This design was run with a modified .lib file in place of the original IHP SG13G2 PDK's. Gate delays, capacitances and power were changed (see the excerpt below), so these are not the results of the original IHP SG13G2. The PDK's .lef, .gds and wire RC files are unchanged.

$ cat src/rtl/wb_mem_master.sv
// Single-outstanding Wishbone classic master: CPU valid/ready request in,
// registered bus cycle with retry/backoff and timeout, valid/ready response out.
module wb_mem_master #(
    parameter int TIMEOUT   = 16,
    parameter int MAX_RETRY = 3
) (
    input  logic        clk_bus,
    input  logic        rst_bus,
    input  logic        req_valid,
    output logic        req_ready,
    input  logic [31:0] req_addr,
    input  logic [31:0] req_wdata,
    input  logic [3:0]  req_be,
    input  logic        req_we,
    output logic        resp_valid,
    input  logic        resp_ready,
    output logic [31:0] resp_rdata,
    output logic        resp_err,
    output logic        cyc_o,
    output logic        stb_o,
    output logic        we_o,
    output logic [31:0] adr_o,
    output logic [31:0] dat_o,
    output logic [3:0]  sel_o,
    input  logic [31:0] dat_i,
    input  logic        ack_i,
    input  logic        err_i,
    input  logic        rty_i
);

    // Counter widths stay at least one bit even for MAX_RETRY==0.
    localparam int RW = $clog2(MAX_RETRY + 2);
    localparam int TW = $clog2(TIMEOUT);

    typedef enum logic [1:0] {IDLE, BUS, BACKOFF, RESP} state_t;

    state_t        state_q, state_d;
    logic [RW-1:0] rcnt_q, rcnt_d;
    logic [TW-1:0] tcnt_q, tcnt_d;
    logic          cyc_d, stb_d, we_d, resp_valid_d, resp_err_d;
    logic [31:0]   adr_d, dat_d, resp_rdata_d;
    logic [3:0]    sel_d;

    assign req_ready = (state_q == IDLE) && rst_bus;

    always_ff @(posedge clk_bus) begin
        if (!rst_bus) begin
            state_q    <= IDLE;
            rcnt_q     <= '0;
            tcnt_q     <= '0;
            cyc_o      <= 1'b0;
            stb_o      <= 1'b0;
            we_o       <= 1'b0;
            adr_o      <= '0;
            dat_o      <= '0;
            sel_o      <= '0;
            resp_valid <= 1'b0;
            resp_rdata <= '0;
            resp_err   <= 1'b0;
        end else begin
            state_q    <= state_d;
            rcnt_q     <= rcnt_d;
            tcnt_q     <= tcnt_d;
            cyc_o      <= cyc_d;
            stb_o      <= stb_d;
            we_o       <= we_d;
            adr_o      <= adr_d;
            dat_o      <= dat_d;
            sel_o      <= sel_d;
            resp_valid <= resp_valid_d;
            resp_rdata <= resp_rdata_d;
            resp_err   <= resp_err_d;
        end
    end

    always_comb begin
        state_d      = state_q;
        rcnt_d       = rcnt_q;
        tcnt_d       = tcnt_q;
        cyc_d        = cyc_o;
        stb_d        = stb_o;
        we_d         = we_o;
        adr_d        = adr_o;
        dat_d        = dat_o;
        sel_d        = sel_o;
        resp_valid_d = resp_valid;
        resp_rdata_d = resp_rdata;
        resp_err_d   = resp_err;

        case (state_q)
            IDLE: begin
                if (req_valid) begin
                    adr_d   = req_addr;
                    dat_d   = req_wdata;
                    sel_d   = req_be;
                    we_d    = req_we;
                    cyc_d   = 1'b1;
                    stb_d   = 1'b1;
                    rcnt_d  = '0;
                    tcnt_d  = '0;
                    state_d = BUS;
                end
            end
            BUS: begin
                // Termination priority: ack > err > rty > timeout.
                if (ack_i) begin
                    cyc_d        = 1'b0;
                    stb_d        = 1'b0;
                    resp_valid_d = 1'b1;
                    resp_rdata_d = we_o ? 32'h0 : dat_i;
                    resp_err_d   = 1'b0;
                    state_d      = RESP;
                end else if (err_i || (rty_i && rcnt_q == RW'(MAX_RETRY)) ||
                             (!rty_i && tcnt_q == TW'(TIMEOUT - 1))) begin
                    cyc_d        = 1'b0;
                    stb_d        = 1'b0;
                    resp_valid_d = 1'b1;
                    resp_rdata_d = 32'h0;
                    resp_err_d   = 1'b1;
                    state_d      = RESP;
                end else if (rty_i) begin
                    rcnt_d  = rcnt_q + 1'b1;
                    cyc_d   = 1'b0;
                    stb_d   = 1'b0;
                    state_d = BACKOFF;
                end else begin
                    tcnt_d = tcnt_q + 1'b1;
                end
            end
            BACKOFF: begin
                cyc_d   = 1'b1;
                stb_d   = 1'b1;
                tcnt_d  = '0;
                state_d = BUS;
            end
            RESP: begin
                if (resp_ready) begin
                    resp_valid_d = 1'b0;
                    state_d      = IDLE;
                end
            end
            default: state_d = IDLE;
        endcase
    end

endmodule

$ cat config.mk
export PLATFORM = ihp-sg13g2
export DESIGN_NAME = wb_mem_master
export DESIGN_NICKNAME = d
export VERILOG_FILES = /design/src/rtl/wb_mem_master.sv
export SDC_FILE = /design/constraint.sdc
export NUM_CORES = 1
export LEC_CHECK = 0
export ABC_AREA = 1
export BUFFER_PORTS_ARGS = -buffer_cell sg13g2_buf_2
export CAP_MARGIN = 20
export CORE_UTILIZATION = 50
export CTS_CLUSTER_SIZE = 8
export DETAILED_ROUTE_END_ITERATION = 8
export GPL_ROUTABILITY_DRIVEN = 1
export GPL_TIMING_DRIVEN = 1
export HOLD_SLACK_MARGIN = 0.03
export LIB_FILES = /design/modified/sg13g2_stdcell_typ_1p20V_25C.lib
export PLACE_DENSITY = 0.88
export SYNTH_ARGS = -nofsm -noshare
export SYNTH_HDL_FRONTEND = slang
export SYNTH_SLANG_ARGS = --single-unit
$ cat constraint.sdc
create_clock -name clk_bus -period 0.88 [get_ports clk_bus]
set_input_delay 0.132 -clock clk_bus [delete_from_list [all_inputs] [get_ports clk_bus]]
set_output_delay 0.132 -clock clk_bus [all_outputs]
set_load 0.01 [all_outputs]
$ cat ihp-sg13g2_excerpts/config.mk
# From ihp-sg13g2/config.mk (excerpt)
# A value set with ?= is a default, which the design's own settings replace.
export DONT_USE_CELLS += \
sg13g2_lgcp_1 \
sg13g2_sighold \
sg13g2_slgcp_1 \
sg13g2_dfrbp_2
export IO_PLACER_V ?= Metal2
export IO_PLACER_H ?= Metal3
export CORE_MARGIN ?= 17.5
export PLACE_DENSITY ?= 0.65
export MIN_ROUTING_LAYER    ?= Metal2
export MAX_ROUTING_LAYER    ?= Metal5
$ cat ihp-sg13g2_excerpts/tech.lef
# From ihp-sg13g2/lef/sg13g2_tech.lef (excerpt)
LAYER Metal1
  TYPE ROUTING ;
  DIRECTION HORIZONTAL ;
  PITCH 0.42 ;
  WIDTH 0.16 ;
END Metal1
LAYER Metal2
  TYPE ROUTING ;
  DIRECTION VERTICAL ;
  PITCH 0.48 ;
  WIDTH 0.20 ;
END Metal2
LAYER Metal3
  TYPE ROUTING ;
  DIRECTION HORIZONTAL ;
  PITCH 0.42 ;
  WIDTH 0.20 ;
END Metal3
LAYER Metal4
  TYPE ROUTING ;
  DIRECTION VERTICAL ;
  PITCH 0.48 ;
  WIDTH 0.20 ;
END Metal4
LAYER Metal5
  TYPE ROUTING ;
  DIRECTION HORIZONTAL ;
  PITCH 0.42 ;
  WIDTH 0.20 ;
END Metal5
# From ihp-sg13g2/lef/sg13g2_stdcell.lef (excerpt)
SITE CoreSite
  CLASS CORE ;
  SIZE 0.48 BY 3.78 ;
END CoreSite
$ cat ihp-sg13g2_excerpts/setRC.tcl
# From ihp-sg13g2/setRC.tcl (excerpt)
# kohm/um and pF/um, for estimates until the routed wires are extracted.
set_layer_rc -layer Metal2 -resistance 2.53519E-03 -capacitance 1.69121E-04
set_layer_rc -layer Metal3 -resistance 1.54329E-03 -capacitance 1.82832E-04
set_layer_rc -layer Metal4 -resistance 6.31424E-04 -capacitance 1.66454E-04
set_layer_rc -layer Metal5 -resistance 6.84051E-04 -capacitance 8.57431E-05
set_wire_rc -signal -resistance 2.07259E-03 -capacitance 1.73072E-04
set_wire_rc -clock -resistance 2.48603E-03 -capacitance 1.44812E-04
$ cat ihp-sg13g2_excerpts/modified/cells.lib
/* Modified .lib (not the original IHP SG13G2 values) */
/* An excerpt, not the whole library; the values are the modified ones that the flow read. Cells:
   for some kinds of gate, the type with the most total area after synthesis of run 1. It also
   covers part of the worst setup path after synthesis of run 1. Some of that path's arcs have their
   delay table, with only the index points near the path's slews and loads. Further tables are
   examples, with their first few index points only. Other cells, attributes and tables are omitted.
   */
/* /design/modified/sg13g2_stdcell_typ_1p20V_25C.lib (modified) */
library (sg13g2_stdcell_typ_1p20V_25C) {
  delay_model : table_lookup;
  capacitive_load_unit (1,pf);
  leakage_power_unit : "1pW";
  time_unit : "1ns";
  voltage_unit : "1V";
  nom_voltage : 1.2;
  power_lut_template (POWER_7x7ds1) {
    variable_1 : input_transition_time;
    variable_2 : total_output_net_capacitance;
  }
  lu_table_template (TIMING_DELAY_7x7ds1) {
    variable_1 : input_net_transition;
    variable_2 : total_output_net_capacitance;
  }
  power_lut_template (passive_POWER_7x1ds1) {
    variable_1 : input_transition_time;
  }
  cell (sg13g2_a21oi_1) {
    area : 9.072;
    cell_leakage_power : 52.6594;
    pin (Y) {
      direction : "output";
      function : "!((A1*A2)+B1)";
      timing () {
        related_pin : "A1";
        timing_sense : negative_unate;
        timing_type : combinational;
        cell_rise (TIMING_DELAY_7x7ds1) {
          index_1 ("0.0186, 0.0966, 0.174");
          index_2 ("0.001, 0.0234");
          values ( \
            "0.0455029, 0.173342", \
            "0.0704684, 0.204827", \
            "0.0841345, 0.231298" \
          );
        }
      }
      internal_power () {
        related_pin : "B1";
        rise_power (POWER_7x7ds1) {
          index_1 ("0.0186, 0.0966");
          index_2 ("0.001, 0.0234");
          values ( \
            "0.00180792, 0.00216864", \
            "0.00176, 0.00196801" \
          );
        }
      }
    }
    pin (A1) {
      direction : "input";
      capacitance : 0.00343587;
    }
    pin (A2) {
      direction : "input";
      capacitance : 0.00347642;
    }
    pin (B1) {
      direction : "input";
      capacitance : 0.00328125;
    }
  }
  cell (sg13g2_buf_16) {
    area : 45.36;
    pin (X) {
      direction : "output";
      function : "A";
      timing () {
        related_pin : "A";
        timing_sense : positive_unate;
        timing_type : combinational;
        cell_rise (TIMING_DELAY_7x7ds1) {
          index_1 ("0.0186, 0.0966, 0.174");
          index_2 ("0.001, 0.3744");
          values ( \
            "0.0470145, 0.109151", \
            "0.0786324, 0.141772", \
            "0.0991418, 0.163975" \
          );
        }
      }
    }
    pin (A) {
      direction : "input";
      capacitance : 0.0170499;
    }
  }
  cell (sg13g2_buf_4) {
    area : 14.5152;
    cell_leakage_power : 151.809;
    pin (X) {
      direction : "output";
      function : "A";
    }
    pin (A) {
      direction : "input";
      capacitance : 0.00370215;
    }
  }
  cell (sg13g2_dfrbpq_1) {
    area : 48.9888;
    cell_leakage_power : 362.466;
    pin (Q) {
      direction : "output";
      function : "IQ";
      timing () {
        related_pin : "CLK";
        timing_sense : non_unate;
        timing_type : rising_edge;
        cell_rise (TIMING_DELAY_7x7ds1) {
          index_1 ("0.0186, 0.0966");
          index_2 ("0.001, 0.0234");
          values ( \
            "0.0859716, 0.121856", \
            "0.106636, 0.142836" \
          );
        }
      }
    }
    pin (CLK) {
      direction : "input";
      capacitance : 0.00265889;
      internal_power () {
        rise_power (passive_POWER_7x1ds1) {
          index_1 ("0.0186, 0.0966");
          values ( \
            "0.00927931, 0.00895482" \
          );
        }
      }
    }
    pin (D) {
      direction : "input";
      capacitance : 0.00136284;
    }
    pin (RESET_B) {
      direction : "input";
      capacitance : 0.00488319;
    }
    ff (IQ,IQN) {
      clear : "RESET_B'";
      clocked_on : "CLK";
      next_state : "D";
    }
  }
  cell (sg13g2_inv_1) {
    area : 5.4432;
    cell_leakage_power : 30.2415;
    pin (Y) {
      direction : "output";
      function : "!(A)";
      timing () {
        related_pin : "A";
        timing_sense : negative_unate;
        timing_type : combinational;
        cell_rise (TIMING_DELAY_7x7ds1) {
          index_1 ("0.0186, 0.0966, 0.174");
          index_2 ("0.001, 0.0234, 0.039");
          values ( \
            "0.013984, 0.0577299, 0.0871332", \
            "0.0270867, 0.0866177, 0.117193", \
            "0.0336323, 0.1095, 0.143641" \
          );
        }
      }
    }
    pin (A) {
      direction : "input";
      capacitance : 0.00352696;
    }
  }
  cell (sg13g2_nand2_1) {
    area : 7.2576;
    cell_leakage_power : 48.7474;
    pin (Y) {
      direction : "output";
      function : "!(A*B)";
    }
    pin (A) {
      direction : "input";
      capacitance : 0.00256848;
    }
    pin (B) {
      direction : "input";
      capacitance : 0.00265053;
    }
  }
  cell (sg13g2_nand2_2) {
    area : 10.8864;
    pin (Y) {
      direction : "output";
      function : "!(A*B)";
      timing () {
        related_pin : "A";
        timing_sense : negative_unate;
        timing_type : combinational;
        cell_rise (TIMING_DELAY_7x7ds1) {
          index_1 ("0.0186, 0.0966, 0.174");
          index_2 ("0.001, 0.0468");
          values ( \
            "0.0198315, 0.0840923", \
            "0.0378027, 0.125471", \
            "0.0464861, 0.158074" \
          );
        }
      }
    }
    pin (A) {
      direction : "input";
      capacitance : 0.00497654;
    }
    pin (B) {
      direction : "input";
      capacitance : 0.00508469;
    }
  }
  cell (sg13g2_nor2_1) {
    area : 7.2576;
    cell_leakage_power : 30.6817;
    pin (Y) {
      direction : "output";
      function : "!(A+B)";
      timing () {
        related_pin : "A";
        timing_sense : negative_unate;
        timing_type : combinational;
        cell_fall (TIMING_DELAY_7x7ds1) {
          index_1 ("0.0186, 0.0966, 0.174");
          index_2 ("0.001, 0.0234");
          values ( \
            "0.0150882, 0.0459957", \
            "0.030862, 0.0739482", \
            "0.0399077, 0.095187" \
          );
        }
      }
    }
    pin (A) {
      direction : "input";
      capacitance : 0.00377044;
    }
    pin (B) {
      direction : "input";
      capacitance : 0.00361963;
    }
  }
  cell (sg13g2_nor2_2) {
    area : 10.8864;
    pin (Y) {
      direction : "output";
      function : "!(A+B)";
      timing () {
        related_pin : "B";
        timing_sense : negative_unate;
        timing_type : combinational;
        cell_fall (TIMING_DELAY_7x7ds1) {
          index_1 ("0.0186, 0.0966");
          index_2 ("0.001, 0.0234");
          values ( \
            "0.0118543, 0.0285662", \
            "0.02318, 0.0522299" \
          );
        }
      }
    }
    pin (A) {
      direction : "input";
      capacitance : 0.00719612;
    }
    pin (B) {
      direction : "input";
      capacitance : 0.00694936;
    }
  }
  cell (sg13g2_nor2b_1) {
    area : 9.072;
    pin (Y) {
      direction : "output";
      function : "!(A+!B_N)";
      timing () {
        related_pin : "B_N";
        timing_sense : positive_unate;
        timing_type : combinational;
        cell_rise (TIMING_DELAY_7x7ds1) {
          index_1 ("0.0186, 0.0966");
          index_2 ("0.001, 0.0234");
          values ( \
            "0.0431344, 0.121919", \
            "0.0632574, 0.142191" \
          );
        }
      }
    }
    pin (A) {
      direction : "input";
      capacitance : 0.00362512;
    }
    pin (B_N) {
      direction : "input";
      capacitance : 0.00280975;
    }
  }
  cell (sg13g2_nor2b_2) {
    area : 12.7008;
    pin (Y) {
      direction : "output";
      function : "!(A+!B_N)";
      timing () {
        related_pin : "A";
        timing_sense : negative_unate;
        timing_type : combinational;
        cell_rise (TIMING_DELAY_7x7ds1) {
          index_1 ("0.0186, 0.0966, 0.174");
          index_2 ("0.001, 0.0468");
          values ( \
            "0.0184331, 0.100151", \
            "0.0307832, 0.121346", \
            "0.0370219, 0.141493" \
          );
        }
      }
    }
    pin (A) {
      direction : "input";
      capacitance : 0.00703285;
    }
    pin (B_N) {
      direction : "input";
      capacitance : 0.00332378;
    }
  }
  cell (sg13g2_nor3_2) {
    area : 16.3296;
    pin (Y) {
      direction : "output";
      function : "!(A+B+C)";
      timing () {
        related_pin : "B";
        timing_sense : negative_unate;
        timing_type : combinational;
        cell_rise (TIMING_DELAY_7x7ds1) {
          index_1 ("0.0186, 0.0966, 0.174");
          index_2 ("0.001, 0.0468");
          values ( \
            "0.0388185, 0.161637", \
            "0.0535462, 0.179093", \
            "0.062283, 0.194805" \
          );
        }
      }
    }
    pin (A) {
      direction : "input";
      capacitance : 0.00714202;
    }
    pin (B) {
      direction : "input";
      capacitance : 0.00713223;
    }
    pin (C) {
      direction : "input";
      capacitance : 0.00690909;
    }
  }
  cell (sg13g2_o21ai_1) {
    area : 9.072;
    cell_leakage_power : 55.7216;
    pin (Y) {
      direction : "output";
      function : "!((A1+A2)*B1)";
      timing () {
        related_pin : "A1";
        timing_sense : negative_unate;
        timing_type : combinational;
        cell_rise (TIMING_DELAY_7x7ds1) {
          index_1 ("0.0186, 0.0966, 0.174");
          index_2 ("0.001, 0.0234");
          values ( \
            "0.0414417, 0.138649", \
            "0.0591159, 0.15874", \
            "0.0706081, 0.175934" \
          );
        }
      }
      internal_power () {
        related_pin : "B1";
        rise_power (POWER_7x7ds1) {
          index_1 ("0.0186, 0.0966, 0.174");
          index_2 ("0.001, 0.0234, 0.039");
          values ( \
            "0.00127734, 0.0016647, 0.00165895", \
            "0.00116167, 0.00148667, 0.00151607", \
            "0.0012735, 0.00137757, 0.00148041" \
          );
        }
      }
    }
    pin (A1) {
      direction : "input";
      capacitance : 0.00387728;
    }
    pin (A2) {
      direction : "input";
      capacitance : 0.00384169;
    }
    pin (B1) {
      direction : "input";
      capacitance : 0.00369107;
    }
  }
  cell (sg13g2_tiehi) {
    area : 7.2576;
    cell_leakage_power : 21.4845;
    pin (L_HI) {
      direction : "output";
      function : "1";
    }
  }
}
(results with the modified .lib)
After elaboration in Yosys (flattened, before gate mapping) --
Cells that the tools add are included.
Word-level totals: output and inout port bits 106, RAM bits 0, flip-flop bits (word level) 113, latch bits 0, word-level logic and storage cells 73, memories 0, bits in read-only memories 0
Operators by class: reductions and logical operators 18, add/sub/neg operators 2, bitwise logic cells 0, mux-type cells 29, div/mod/pow operators 0, equality and inequality tests 13, multipliers 0, magnitude comparators 0, shift operators 0
Operator list (count):
- 2-to-1 mux 32 bit | 3
- 2-to-1 mux 4 bit | 4
- 2-to-1 mux 3 bit | 4
- inequality test 2 bit (second input constant) | 6
- one-hot mux 4 bit (3 select lines) | 1
- 2-to-1 mux 2 bit | 5
- AND reduction 5 bit | 2
- AND reduction 3 bit | 3
- 2-to-1 mux 1 bit | 8
- one-hot mux 2 bit (4 select lines) | 1
- one-hot mux 3 bit (2 select lines) | 1
- nonzero test 2 bit | 3
- adder 4 x 1 -> 4 bit (second input constant) | 1
- equality test 2 bit (second input constant) | 2
- equality test 4 bit (second input constant) | 1
- inequality test 4 bit (second input constant) | 1
- AND reduction 2 bit | 2
- adder 3 x 1 -> 3 bit (second input constant) | 1
- equality test 3 x 2 -> 1 bit (second input constant) | 1
- logical AND 1 bit | 3
- inequality test 3 bit (second input constant) | 1
- one-hot mux 1 bit (3 select lines) | 1
- nonzero test 3 bit | 1
- equality test 2 x 1 -> 1 bit (second input constant) | 1
- 4 further kinds | 5

Longest topological paths before layout --
Gate-level depths: netlist of run 1.
depth in word-level cells 7, gate-level depth with buffers 11, depth with buffers taken out 10

Worst setup path after synthesis of run 1 --
Ideal clock, no wire load.
kind input to register, start point in ack_i, end point reg resp_rdata[13], setup slack 0.238 ns, required time 0.814 ns, arrival time 0.576 ns, stages on the path 9, cells stage by stage nor2_1 nand2_2 nor2b_1 nor2_2 nor2b_2 buf_16 buf_16 nor2_2 nor3_2
Between the ends: cells in the longest elaborated chain, start to end 2
Ends and longest elaborated chain:
- start, declared | line 26 | input logic ack_i,
- nonzero test 2 bit (no line)
- AND reduction 2 bit (no line)
- end signal, assigned | line 71 | resp_rdata <= resp_rdata_d;
- end, declared | line 17 | output logic [31:0] resp_rdata,
Parallel ways exist; a longest one is shown, timed or not. A chain may end at the register's enable or synchronous reset.

Final worst setup path of run 1 --
Ends and elaborated chain as after synthesis.

Cells and area after synthesis of run 1, for the excerpt's cell types --
Cells by type:
- dfrbpq_1 | count 113, area of all instances 5535.7 um^2
- o21ai_1 | count 74, area of all instances 671.3 um^2
- a21oi_1 | count 71, area of all instances 644.1 um^2
- nor2_1 | count 62, area of all instances 450.0 um^2
- inv_1 | count 79, area of all instances 430.0 um^2
- nor2b_1 | count 45, area of all instances 408.2 um^2
- nor3_2 | count 21, area of all instances 342.9 um^2
- nor2_2 | count 21, area of all instances 228.6 um^2
- buf_4 | count 10, area of all instances 145.2 um^2
- buf_16 | count 3, area of all instances 136.1 um^2
- nand2_1 | count 13, area of all instances 94.3 um^2
- nand2_2 | count 4, area of all instances 43.5 um^2
- nor2b_2 | count 2, area of all instances 25.4 um^2
- tiehi | count 1, area of all instances 7.3 um^2
- types not in the excerpt (10) | count 57, area of all instances 606.0 um^2
- total | count 576, area of all instances 9768.7 um^2

Cell delays on the worst setup path before layout of run 1 --
Ideal clock, no wire load.
Launch: kind input to register, arrival at the input port 0.1320 ns
Arc by arc:
- nor2_1 | pins A -> Y, transitions rise -> fall, input transition 0.0000 ns, load capacitance 0.0077 pF, cell delay 0.0197 ns, output arrival 0.1517 ns
- nand2_2 | pins A -> Y, transitions fall -> rise, input transition 0.0184 ns, load capacitance 0.0105 pF, cell delay 0.0331 ns, output arrival 0.1848 ns
- nor2b_1 | pins B_N -> Y, transitions rise -> rise, input transition 0.0321 ns, load capacitance 0.0071 pF, cell delay 0.0682 ns, output arrival 0.2530 ns
- nor2_2 | pins B -> Y, transitions rise -> fall, input transition 0.0463 ns, load capacitance 0.0068 pF, cell delay 0.0214 ns, output arrival 0.2743 ns
- nor2b_2 | pins A -> Y, transitions fall -> rise, input transition 0.0194 ns, load capacitance 0.0401 pF, cell delay 0.0884 ns, output arrival 0.3627 ns
- buf_16 | pins A -> X, transitions rise -> rise, input transition 0.1080 ns, load capacitance 0.0681 pF, cell delay 0.0930 ns, output arrival 0.4558 ns
- buf_16 | pins A -> X, transitions rise -> rise, input transition 0.0290 ns, load capacitance 0.0713 pF, cell delay 0.0630 ns, output arrival 0.5187 ns
- nor2_2 | pins B -> Y, transitions rise -> fall, input transition 0.0269 ns, load capacitance 0.0071 pF, cell delay 0.0180 ns, output arrival 0.5367 ns
- nor3_2 | pins B -> Y, transitions fall -> rise, input transition 0.0162 ns, load capacitance 0.0014 pF, cell delay 0.0393 ns, output arrival 0.5760 ns
End of the path: arrival time 0.5760 ns, required time 0.8139 ns, setup slack 0.2379 ns

(results with the modified .lib)
==> results of run 1 <==
-- Yosys cell counts, drive strengths merged --
library cell  instances  share of area, %
dfrbpq              113                57
inv                  84               4.9
nor2                 83               6.9
o21ai                74               6.9
a21oi                72               6.7
nor2b                47               4.4
nor3                 42               5.5
buf                  40               6.1
nand2                17               1.4
nand3                 1             0.093
nand3b                1              0.13
nor4                  1              0.22
tiehi                 1             0.074
-- cells by family (layout without fill, tap and decap cells) --
| family | Yosys count | count (layout) |
|---|---|---|
| buffers and inverters | 124 | 535 |
| AND/OR/NAND/NOR | 192 | 192 |
| AO/OA/AOI/OAI | 146 | 146 |
| flip-flops | 113 | 113 |
| other | 1 | 113 |
-- repair_timing --
action                                  CTS  global route
resized for setup                         0             5
hold endpoints to repair                102             1
endpoints found under the setup margin    0            11
hold buffers                            103             1
-- routing by layer --
| layer | up-vias | wire (um) |
|---|---|---|
| Metal4 | 4 | 2930 |
| Metal3 | 405 | 13400 |
| Metal5 | - | 8 |
| Metal2 | 3015 | 17300 |
| Metal1 | 2858 | - |
-- worst max path at each step --
stage	startpoint	to	cells after the start
after floorplan	ack_i	resp_rdata[13]$_SDFFE_PN0P_	9
after global placement	rty_i	resp_rdata[6]$_SDFFE_PN0P_	9
after detailed placement	rty_i	resp_rdata[8]$_SDFFE_PN0P_	9
after CTS	ack_i	resp_rdata[8]$_SDFFE_PN0P_	10
after global routing	ack_i	resp_rdata[13]$_SDFFE_PN0P_	11
final	ack_i	resp_rdata[13]$_SDFFE_PN0P_	11
-- power by group through the flow --
| stage | logic (mW) | registers [mW] | clock network (mW) |
|---|---|---|---|
| final | 2.15 | 6.60 | 7.65 |
| after global routing | 2.30 | 6.63 | 7.93 |
| after CTS | 1.97 | 6.56 | 7.48 |
| after detailed placement | 1.66 | 6.59 | 0 |
| after global placement | 1.61 | 6.57 | 0 |
| after floorplan | 0.892 | 6.65 | 0 |
-- worst max-delay path, delay by kind of cell --
| kind | cells | cell delay [ps] |
|---|---|---|
| buffers and inverters | 4 | 580 |
| AND/OR/NAND/NOR | 7 | 360 |
-- registers in the layout (all words and copies together), names as in the netlist --
name,count
adr_o,32
dat_o,32
rcnt_q,3
resp_err,1
resp_rdata,32
resp_valid,1
sel_o,4
state_q,2
stb_o,1
tcnt_q,4
we_o,1
-- layout make-up --
cell class              count  share of cell area, %
inverters                  84                   3.00
clock buffers              64                   10.3
repair buffers            387                   26.9
flip-flops and latches    113                   34.8
multi-input cells         338                   19.9
tie cells                 113                   5.16
==> impl_metrics.toml, run 1 <==
[run_status]
outcome = "complete, but fails checks"
violations = "fanout limit"

[sta]
totalNegativeSetupSlack_ps = 0
worst_slew_pin_slew_ps = 170
timing.final.setup_violations = 0
final_critical_path_setup_slack_ps = 25.0
timing.slew.headroom_pct = 93.2
worst_hold_slack_ps = 66.0
drv_fanout = 1
maxSlewViolCount = 0
timing.final.hold_violations = 0
layout_min_cycle_time_ps = 855
rsz0062_at_grt = "false"
max_freq_mhz = 1170
finalClockSkew_ps = 11.7
finalCritPeriodShare_pct = 97.2

[detailed_routing]
via_per_inst = 5.72
drc_errors = 0
wire_per_inst_um = 30.7
drtPass1Iterations = 4
via_count = 6282
final_antenna_net_count = 0
detailedRoute.firstIterationViolations = 560
route.final.wire_length_mm = 33.7

[worst_setup_path]
worst_path_most_repeated_cell = "sg13g2_nor2_2"
critical-path-max-stage-delay_ps = 290
r2r_slack_ps = 70
critPathArrivalTime_ps = 1080
worst_path_class_setup = "input pin to register"
critical_path.slowest_cell = "sg13g2_dlygate4sd3_1"
r2r.worst_path.cells = 10
crit_path_end_kind = "register"
startpoint_kind_of_the_worst_setup_timing_path = "input pin"
r2r-end = "resp_rdata[13]$_SDFFE_PN0P_"
reg2reg_from = "rcnt_q[0]$_SDFFE_PN0P_"
required_ps = 1110
timing.critical_path.cells = "dlygate4sd3_1, buf_2, nor2_1, nand2_2, nor2b_1, nor2_2, nor2b_2, buf_4, buf_8, nor2_2, nor3_2"
crit_path_max_fanout = 7

[final_layout]
mostFrequentLayoutCells = "sg13g2_buf_2 (245), sg13g2_dfrbpq_1 (113), sg13g2_tiehi (113)"
nNetsFinal = 1194
multi_input_comb_area_um2 = 3160
final_cell_count_no_fill = 1099
area_delta_synth_final_pct = 62.8
fillers = 554
regArea_um2 = 5540
stdcell_area_um2 = 15900
final_common_cell = "sg13g2_buf_2"
final_core_util_pct = 84.0
insertedDiodeCount = 0
post_route_cells_drive_above_1_share_pct = 32.7

[synth]
post_synth_and_or_nand_nor_area_fraction_pct = 18.7
synthXorXnorAreaFrac_pct = 0
synth-warning-count = 1
cell_count_after_synthesis = 576
synth_comb_area_leader = "simple AND/OR/NAND/NOR gates"
total_of_flip_flops_plus_latches_after_synthesis = 113
netlist-cell-type-count = 24
synth.avg_cell_area_um2 = 17.0
synthesis.area_um2 = 9770
synth_mux_area_share_pct = 0
synth_compound_gate_area_share_pct = 13.6
synth_seq_area_share_pct = 56.7

[worst_hold_path]
hold_path_startpoint = "req_valid"
timing.hold.worst.class = "input pin to register"
capture_endpoint_of_the_worst_hold_path = "state_q[0]$_SDFFE_PN0P_"
hold_path_depth = 4

[job]
maxCapViolCount = 0

[power_and_ir_drop]
clkPwrFrac_pct = 46.7
seq_power_share_pct = 40.3
report.power.total_mw = 16.4
cell_int_power_mw = 12.6
static-leakage-power_nw = 171
max-vdd-ir-drop_mv = 9.20
power_per_cell_area_nw_per_um2 = 1030
power.switching_fraction_pct = 23.4
pwr-share-comb_pct = 13.1
netSwitchingPower_mw = 3.84

[grt]
grt_pass1_vias = 6156
grt.busiest_layer = "Metal2"
grt.overflow.total = 0
use_metal3_pct = 20.3
gr-usage-all-layers_pct = 14.7
wire_length_of_the_first_global_routing_pass_mm = 49.5
grtUsagemetal2_pct = 39.4
largest_net_degree_at_the_start_of_global_routing = 17
grt_util_metal4_pct = 1.65
grt_antenna_before_repair = 0

[placement]
place.port_buffers = 213
dp_slack_ps = 54.7
post-dp-hpwl_mm = 17.8
gp_congestion = 0.604
placed_cells = 931
placedInstanceArea_um2 = 12600

[clock_tree]
clock-sinks = 113
clk_path_buf_depth = 3
root_buffer = "sg13g2_buf_8"
cts_buffers = 49
cts_setup_buffers = 0
cts.clk_slew.worst_paths_ps = 20
tritoncts = "built"
ctsHtreeMaxLevel = 5
worstSkewPairLatency_ps = 300

[floorplanning]
fp.dieW_um = 175
top_level_ports = 214
fp.coreArea_um2 = 18900
dieArea_um2 = 30500
start_util_pct = 51.6
well_tap_count = 0
chipHeight_um = 175
core.rowCount = 36
No activity file was read; power rests on OpenSTA's default activity.
==> run 2, diff against run 1 <==
--- a/config.mk
+++ b/config.mk
@@ -16,6 +16,7 @@
 export HOLD_SLACK_MARGIN = 0.03
 export LIB_FILES = /design/modified/sg13g2_stdcell_typ_1p20V_25C.lib
 export PLACE_DENSITY = 0.88
+export SETUP_SLACK_MARGIN = 0.3
 export SYNTH_ARGS = -nofsm -noshare
 export SYNTH_HDL_FRONTEND = slang
 export SYNTH_SLANG_ARGS = --single-unit
(results with the modified .lib)
==> run 2 against run 1 <==
The flow now stops in clock tree synthesis (4_1_cts). Synthesized area unchanged. Synthesized cell count is the same.
==> impl_metrics.toml, run 2 <==
[clock_tree]
clk_path_buf_depth = 3
ctsHtreeMaxLevel = 5
root_buffer = "sg13g2_buf_8"
post_cts.resized_instances = 276
postCtsHoldBufs = 103
cts_buffers = 49
cts_setup_buffers = 102
clock-sinks = 113

[synth]
most_numerous_cell_types_in_the_synthesized_netlist = "sg13g2_dfrbpq_1 (113), sg13g2_inv_1 (79), sg13g2_o21ai_1 (74), sg13g2_a21oi_1 (71), sg13g2_nor2_1 (62)"
most_used_standard_cell_by_instance_count_after_synthesis = "sg13g2_dfrbpq_1"
synth_mux_area_share_pct = 0
synthXorXnorAreaFrac_pct = 0
synthDominantAreaCellType = "sg13g2_dfrbpq_1"
synth_compound_gate_area_share_pct = 13.6
synthesis.area_um2 = 9770
synth_seq_area_share_pct = 56.7
total_of_flip_flops_plus_latches_after_synthesis = 113
synth.avg_cell_area_um2 = 17.0
post_synth_and_or_nand_nor_area_fraction_pct = 18.7
synth-warning-count = 1
synthFlopType = "sg13g2_dfrbpq_1"
synth_top_cell_area_share_pct = 56.7
synth_comb_area_leader = "simple AND/OR/NAND/NOR gates"
cell_count_after_synthesis = 576
synth.top_cells.by_area = "sg13g2_dfrbpq_1 (57%), sg13g2_o21ai_1 (6.9%), sg13g2_a21oi_1 (6.6%)"
netlist-cell-type-count = 24

[placement]
place.port_buffers = 213
placed_cells = 928
post-dp-hpwl_mm = 17.4
gp_congestion = 0.575

[run_status]
toolErrorMsg = "[ERROR DPL-0038] Utilization greater than 100%, impossible to legalize"
outcome.stop_stage = "clock tree synthesis (4_1_cts)"
outcome = "aborted with a tool error"

[floorplanning]
start_util_pct = 51.6
core.rowCount = 36
fp.dieW_um = 175
top_level_ports = 214
chipHeight_um = 175
==> run 2: cell families after synthesis <==
kind of cell,Yosys count
AND/OR/NAND/NOR,192
AO/OA/AOI/OAI,146
buffers and inverters,124
flip-flops,113
other,1
==> run 2: per-stage QoR <==
stage / setup slack [ps] / area (um^2)
2_1_floorplan: 260 / 10700
3_3_place_gp: 86.0 / 12600
3_5_place_dp: 69.0 / 12600
==> run 3, diff against run 2 <==
--- a/config.mk
+++ b/config.mk
@@ -8,15 +8,12 @@
 export ABC_AREA = 1
 export BUFFER_PORTS_ARGS = -buffer_cell sg13g2_buf_2
 export CAP_MARGIN = 20
-export CORE_UTILIZATION = 50
-export CTS_CLUSTER_SIZE = 8
+export CORE_UTILIZATION = 35
 export DETAILED_ROUTE_END_ITERATION = 8
 export GPL_ROUTABILITY_DRIVEN = 1
 export GPL_TIMING_DRIVEN = 1
-export HOLD_SLACK_MARGIN = 0.03
 export LIB_FILES = /design/modified/sg13g2_stdcell_typ_1p20V_25C.lib
-export PLACE_DENSITY = 0.88
-export SETUP_SLACK_MARGIN = 0.3
+export PLACE_DENSITY_LB_ADDON = 0.15
 export SYNTH_ARGS = -nofsm -noshare
 export SYNTH_HDL_FRONTEND = slang
 export SYNTH_SLANG_ARGS = --single-unit
(results with the modified .lib)
==> run 3 against run 2 <==
The flow now finishes, with violations (fanout limit).
==> impl_metrics.toml, run 3 (synthesized netlist as in run 1, its figures left out) <==
[run_status]
outcome = "complete, but fails checks"
violations = "fanout limit"

[clock_tree]
root_buffer = "sg13g2_buf_8"
cts_buffers = 49
worstSkewPairLatency_ps = 300
clock-sinks = 113
cts_setup_buffers = 0
ctsHtreeMaxLevel = 5
tritoncts = "built"
cts.clk_slew.worst_paths_ps = 20
clk_path_buf_depth = 3

[final_layout]
layout_top_registers = "adr_o x32, dat_o x32, resp_rdata x32"
final_common_cell = "sg13g2_buf_2"
multi_input_comb_area_um2 = 3160
mostFrequentLayoutCells = "sg13g2_buf_2 (236), sg13g2_dfrbpq_1 (113), sg13g2_tiehi (113)"
fillers = 1456
regArea_um2 = 5540
area_delta_synth_final_pct = 62.8
post_route_cells_drive_above_1_share_pct = 31.8
stdcell_area_um2 = 15900
nNetsFinal = 1193
insertedDiodeCount = 0

[sta]
totalNegativeSetupSlack_ps = 0
max_freq_mhz = 1220
layout_min_cycle_time_ps = 818
drv_fanout = 1
maxSlewViolCount = 0
rsz0062_at_grt = "false"
timing.slew.headroom_pct = 93.9
timing.final.hold_violations = 0
finalCritPeriodShare_pct = 93.0
finalClockSkew_ps = 4.23
timing.final.setup_violations = 0
worst_slew_pin_slew_ps = 152

[grt]
largest_net_degree_at_the_start_of_global_routing = 17
grt_antenna_before_repair = 0
grt.overflow.total = 0
gr-usage-all-layers_pct = 7.95
wire_length_of_the_first_global_routing_pass_mm = 37.2
grt_pass1_vias = 5591

[worst_setup_path]
critical_path.slowest_cell = "sg13g2_dlygate4sd3_1"
critPathBufInv = 4
required_ps = 1110
crit_path_end_kind = "register"
crit_path_max_fanout = 8
critical-path-max-stage-delay_ps = 310
critical_path.top_delay_family = "buffers and inverters"
worst_path_class_setup = "input pin to register"
worst_path_most_repeated_cell = "sg13g2_nor2_1"
startpoint_kind_of_the_worst_setup_timing_path = "input pin"
timing.critical_path.cells = "dlygate4sd3_1, buf_2, nor2_1, nand2_2, nor2b_1, nor2_2, nor2b_2, inv_4, buf_1, nor2_1, nor3_2"
critPathArrivalTime_ps = 1050

[detailed_routing]
route.final.wire_length_mm = 23.8
via_count = 5140
drtPass1Iterations = 4
via_per_inst = 4.68
wl_metal2_mm = 12.7
detailroute.wirelength.metal3_mm = 10.7
drc_errors = 0
final_antenna_net_count = 0
metal4WireLength_um = 376
detailedRoute.firstIterationViolations = 202
wire_per_inst_um = 21.7

[power_and_ir_drop]
static-leakage-power_nw = 339
max-vdd-ir-drop_mv = 22.2
power_per_cell_area_nw_per_um2 = 996

[floorplanning]
start_util_pct = 36.1
chipHeight_um = 202
dieArea_um2 = 40800
fp.coreArea_um2 = 27100
well_tap_count = 0
top_level_ports = 214
core.rowCount = 43
fp.dieW_um = 202

[worst_hold_path]
timing.hold.worst.class = "input pin to register"

[job]
maxCapViolCount = 0

[placement]
post-dp-hpwl_mm = 17.4
gp_congestion = 0.567
place.port_buffers = 213
placedInstanceArea_um2 = 12600
## run 3: worst min-delay path, cell delays in order
cell and delay (ps):
sg13g2_buf_2 60, sg13g2_nor2_1 50, sg13g2_nor2_1 30, sg13g2_nor2b_1 50
## run 3: where the power goes
group          switching, mW  total, mW  internal, mW
clock                   2.05       7.35          5.29
combinational           1.03       1.94         0.907
sequential             0.187       6.55          6.37
## run 3: area by class of cell
class / count / share of cell area, %
flip-flops and latches: 113 / 34.8
clock buffers: 64 / 10.3
tie cells: 113 / 5.16
multi-input cells: 338 / 19.8
inverters: 84 / 3.00
repair buffers: 386 / 26.9
## run 3: metrics by stage
step | cells | utilization, % | setup slack (ps) | hold slack, ps | power (mW)
finish | 1098 | 58.7 | 61.7 | 58.9 | 15.8
global route | 1098 | 58.7 | 18.8 | 52.1 | 16.5
CTS | 1098 | 58.7 | 74.0 | 40.7 | 16.0
detailed placement | 930 | 46.4 | 78.0 | 166 | 8.26
global placement | 930 | 46.4 | 96.8 | 164 | 8.25
floorplan | 688 | - | 238 | 156 | 7.54
## run 3: timing repair
item | in CTS | in global routing
resized for setup | 0 | 0
hold buffers | 104 | 0
endpoints found under the hold margin | 103 | 0
## run 3: worst paths after layout
kind | from | endpoint | slack [ps] | cells past startpoint
worst max-delay path | ack_i | resp_rdata[18]$_SDFFE_PN0P_ | 60 | 11
worst min-delay path | req_valid | state_q[0]$_SDFFE_PN0P_ | 60 | 4
worst min register to register | rcnt_q[2]$_SDFFE_PN0P_ | rcnt_q[2]$_SDFFE_PN0P_ | 170 | 2
worst max register to register | state_q[0]$_SDFFE_PN0P_ | adr_o[24]$_SDFFE_PN0P_ | 140 | 7
## run 3: per-layer routing
layer   part of all wire [%]  global-route usage (%)  up-vias
Metal3                    45                    12.9       55
Metal2                    53                    19.4     2229
Metal4                   1.6                   0.162        0
Metal5                     0                       0        -
Metal1                     -                       -     2856
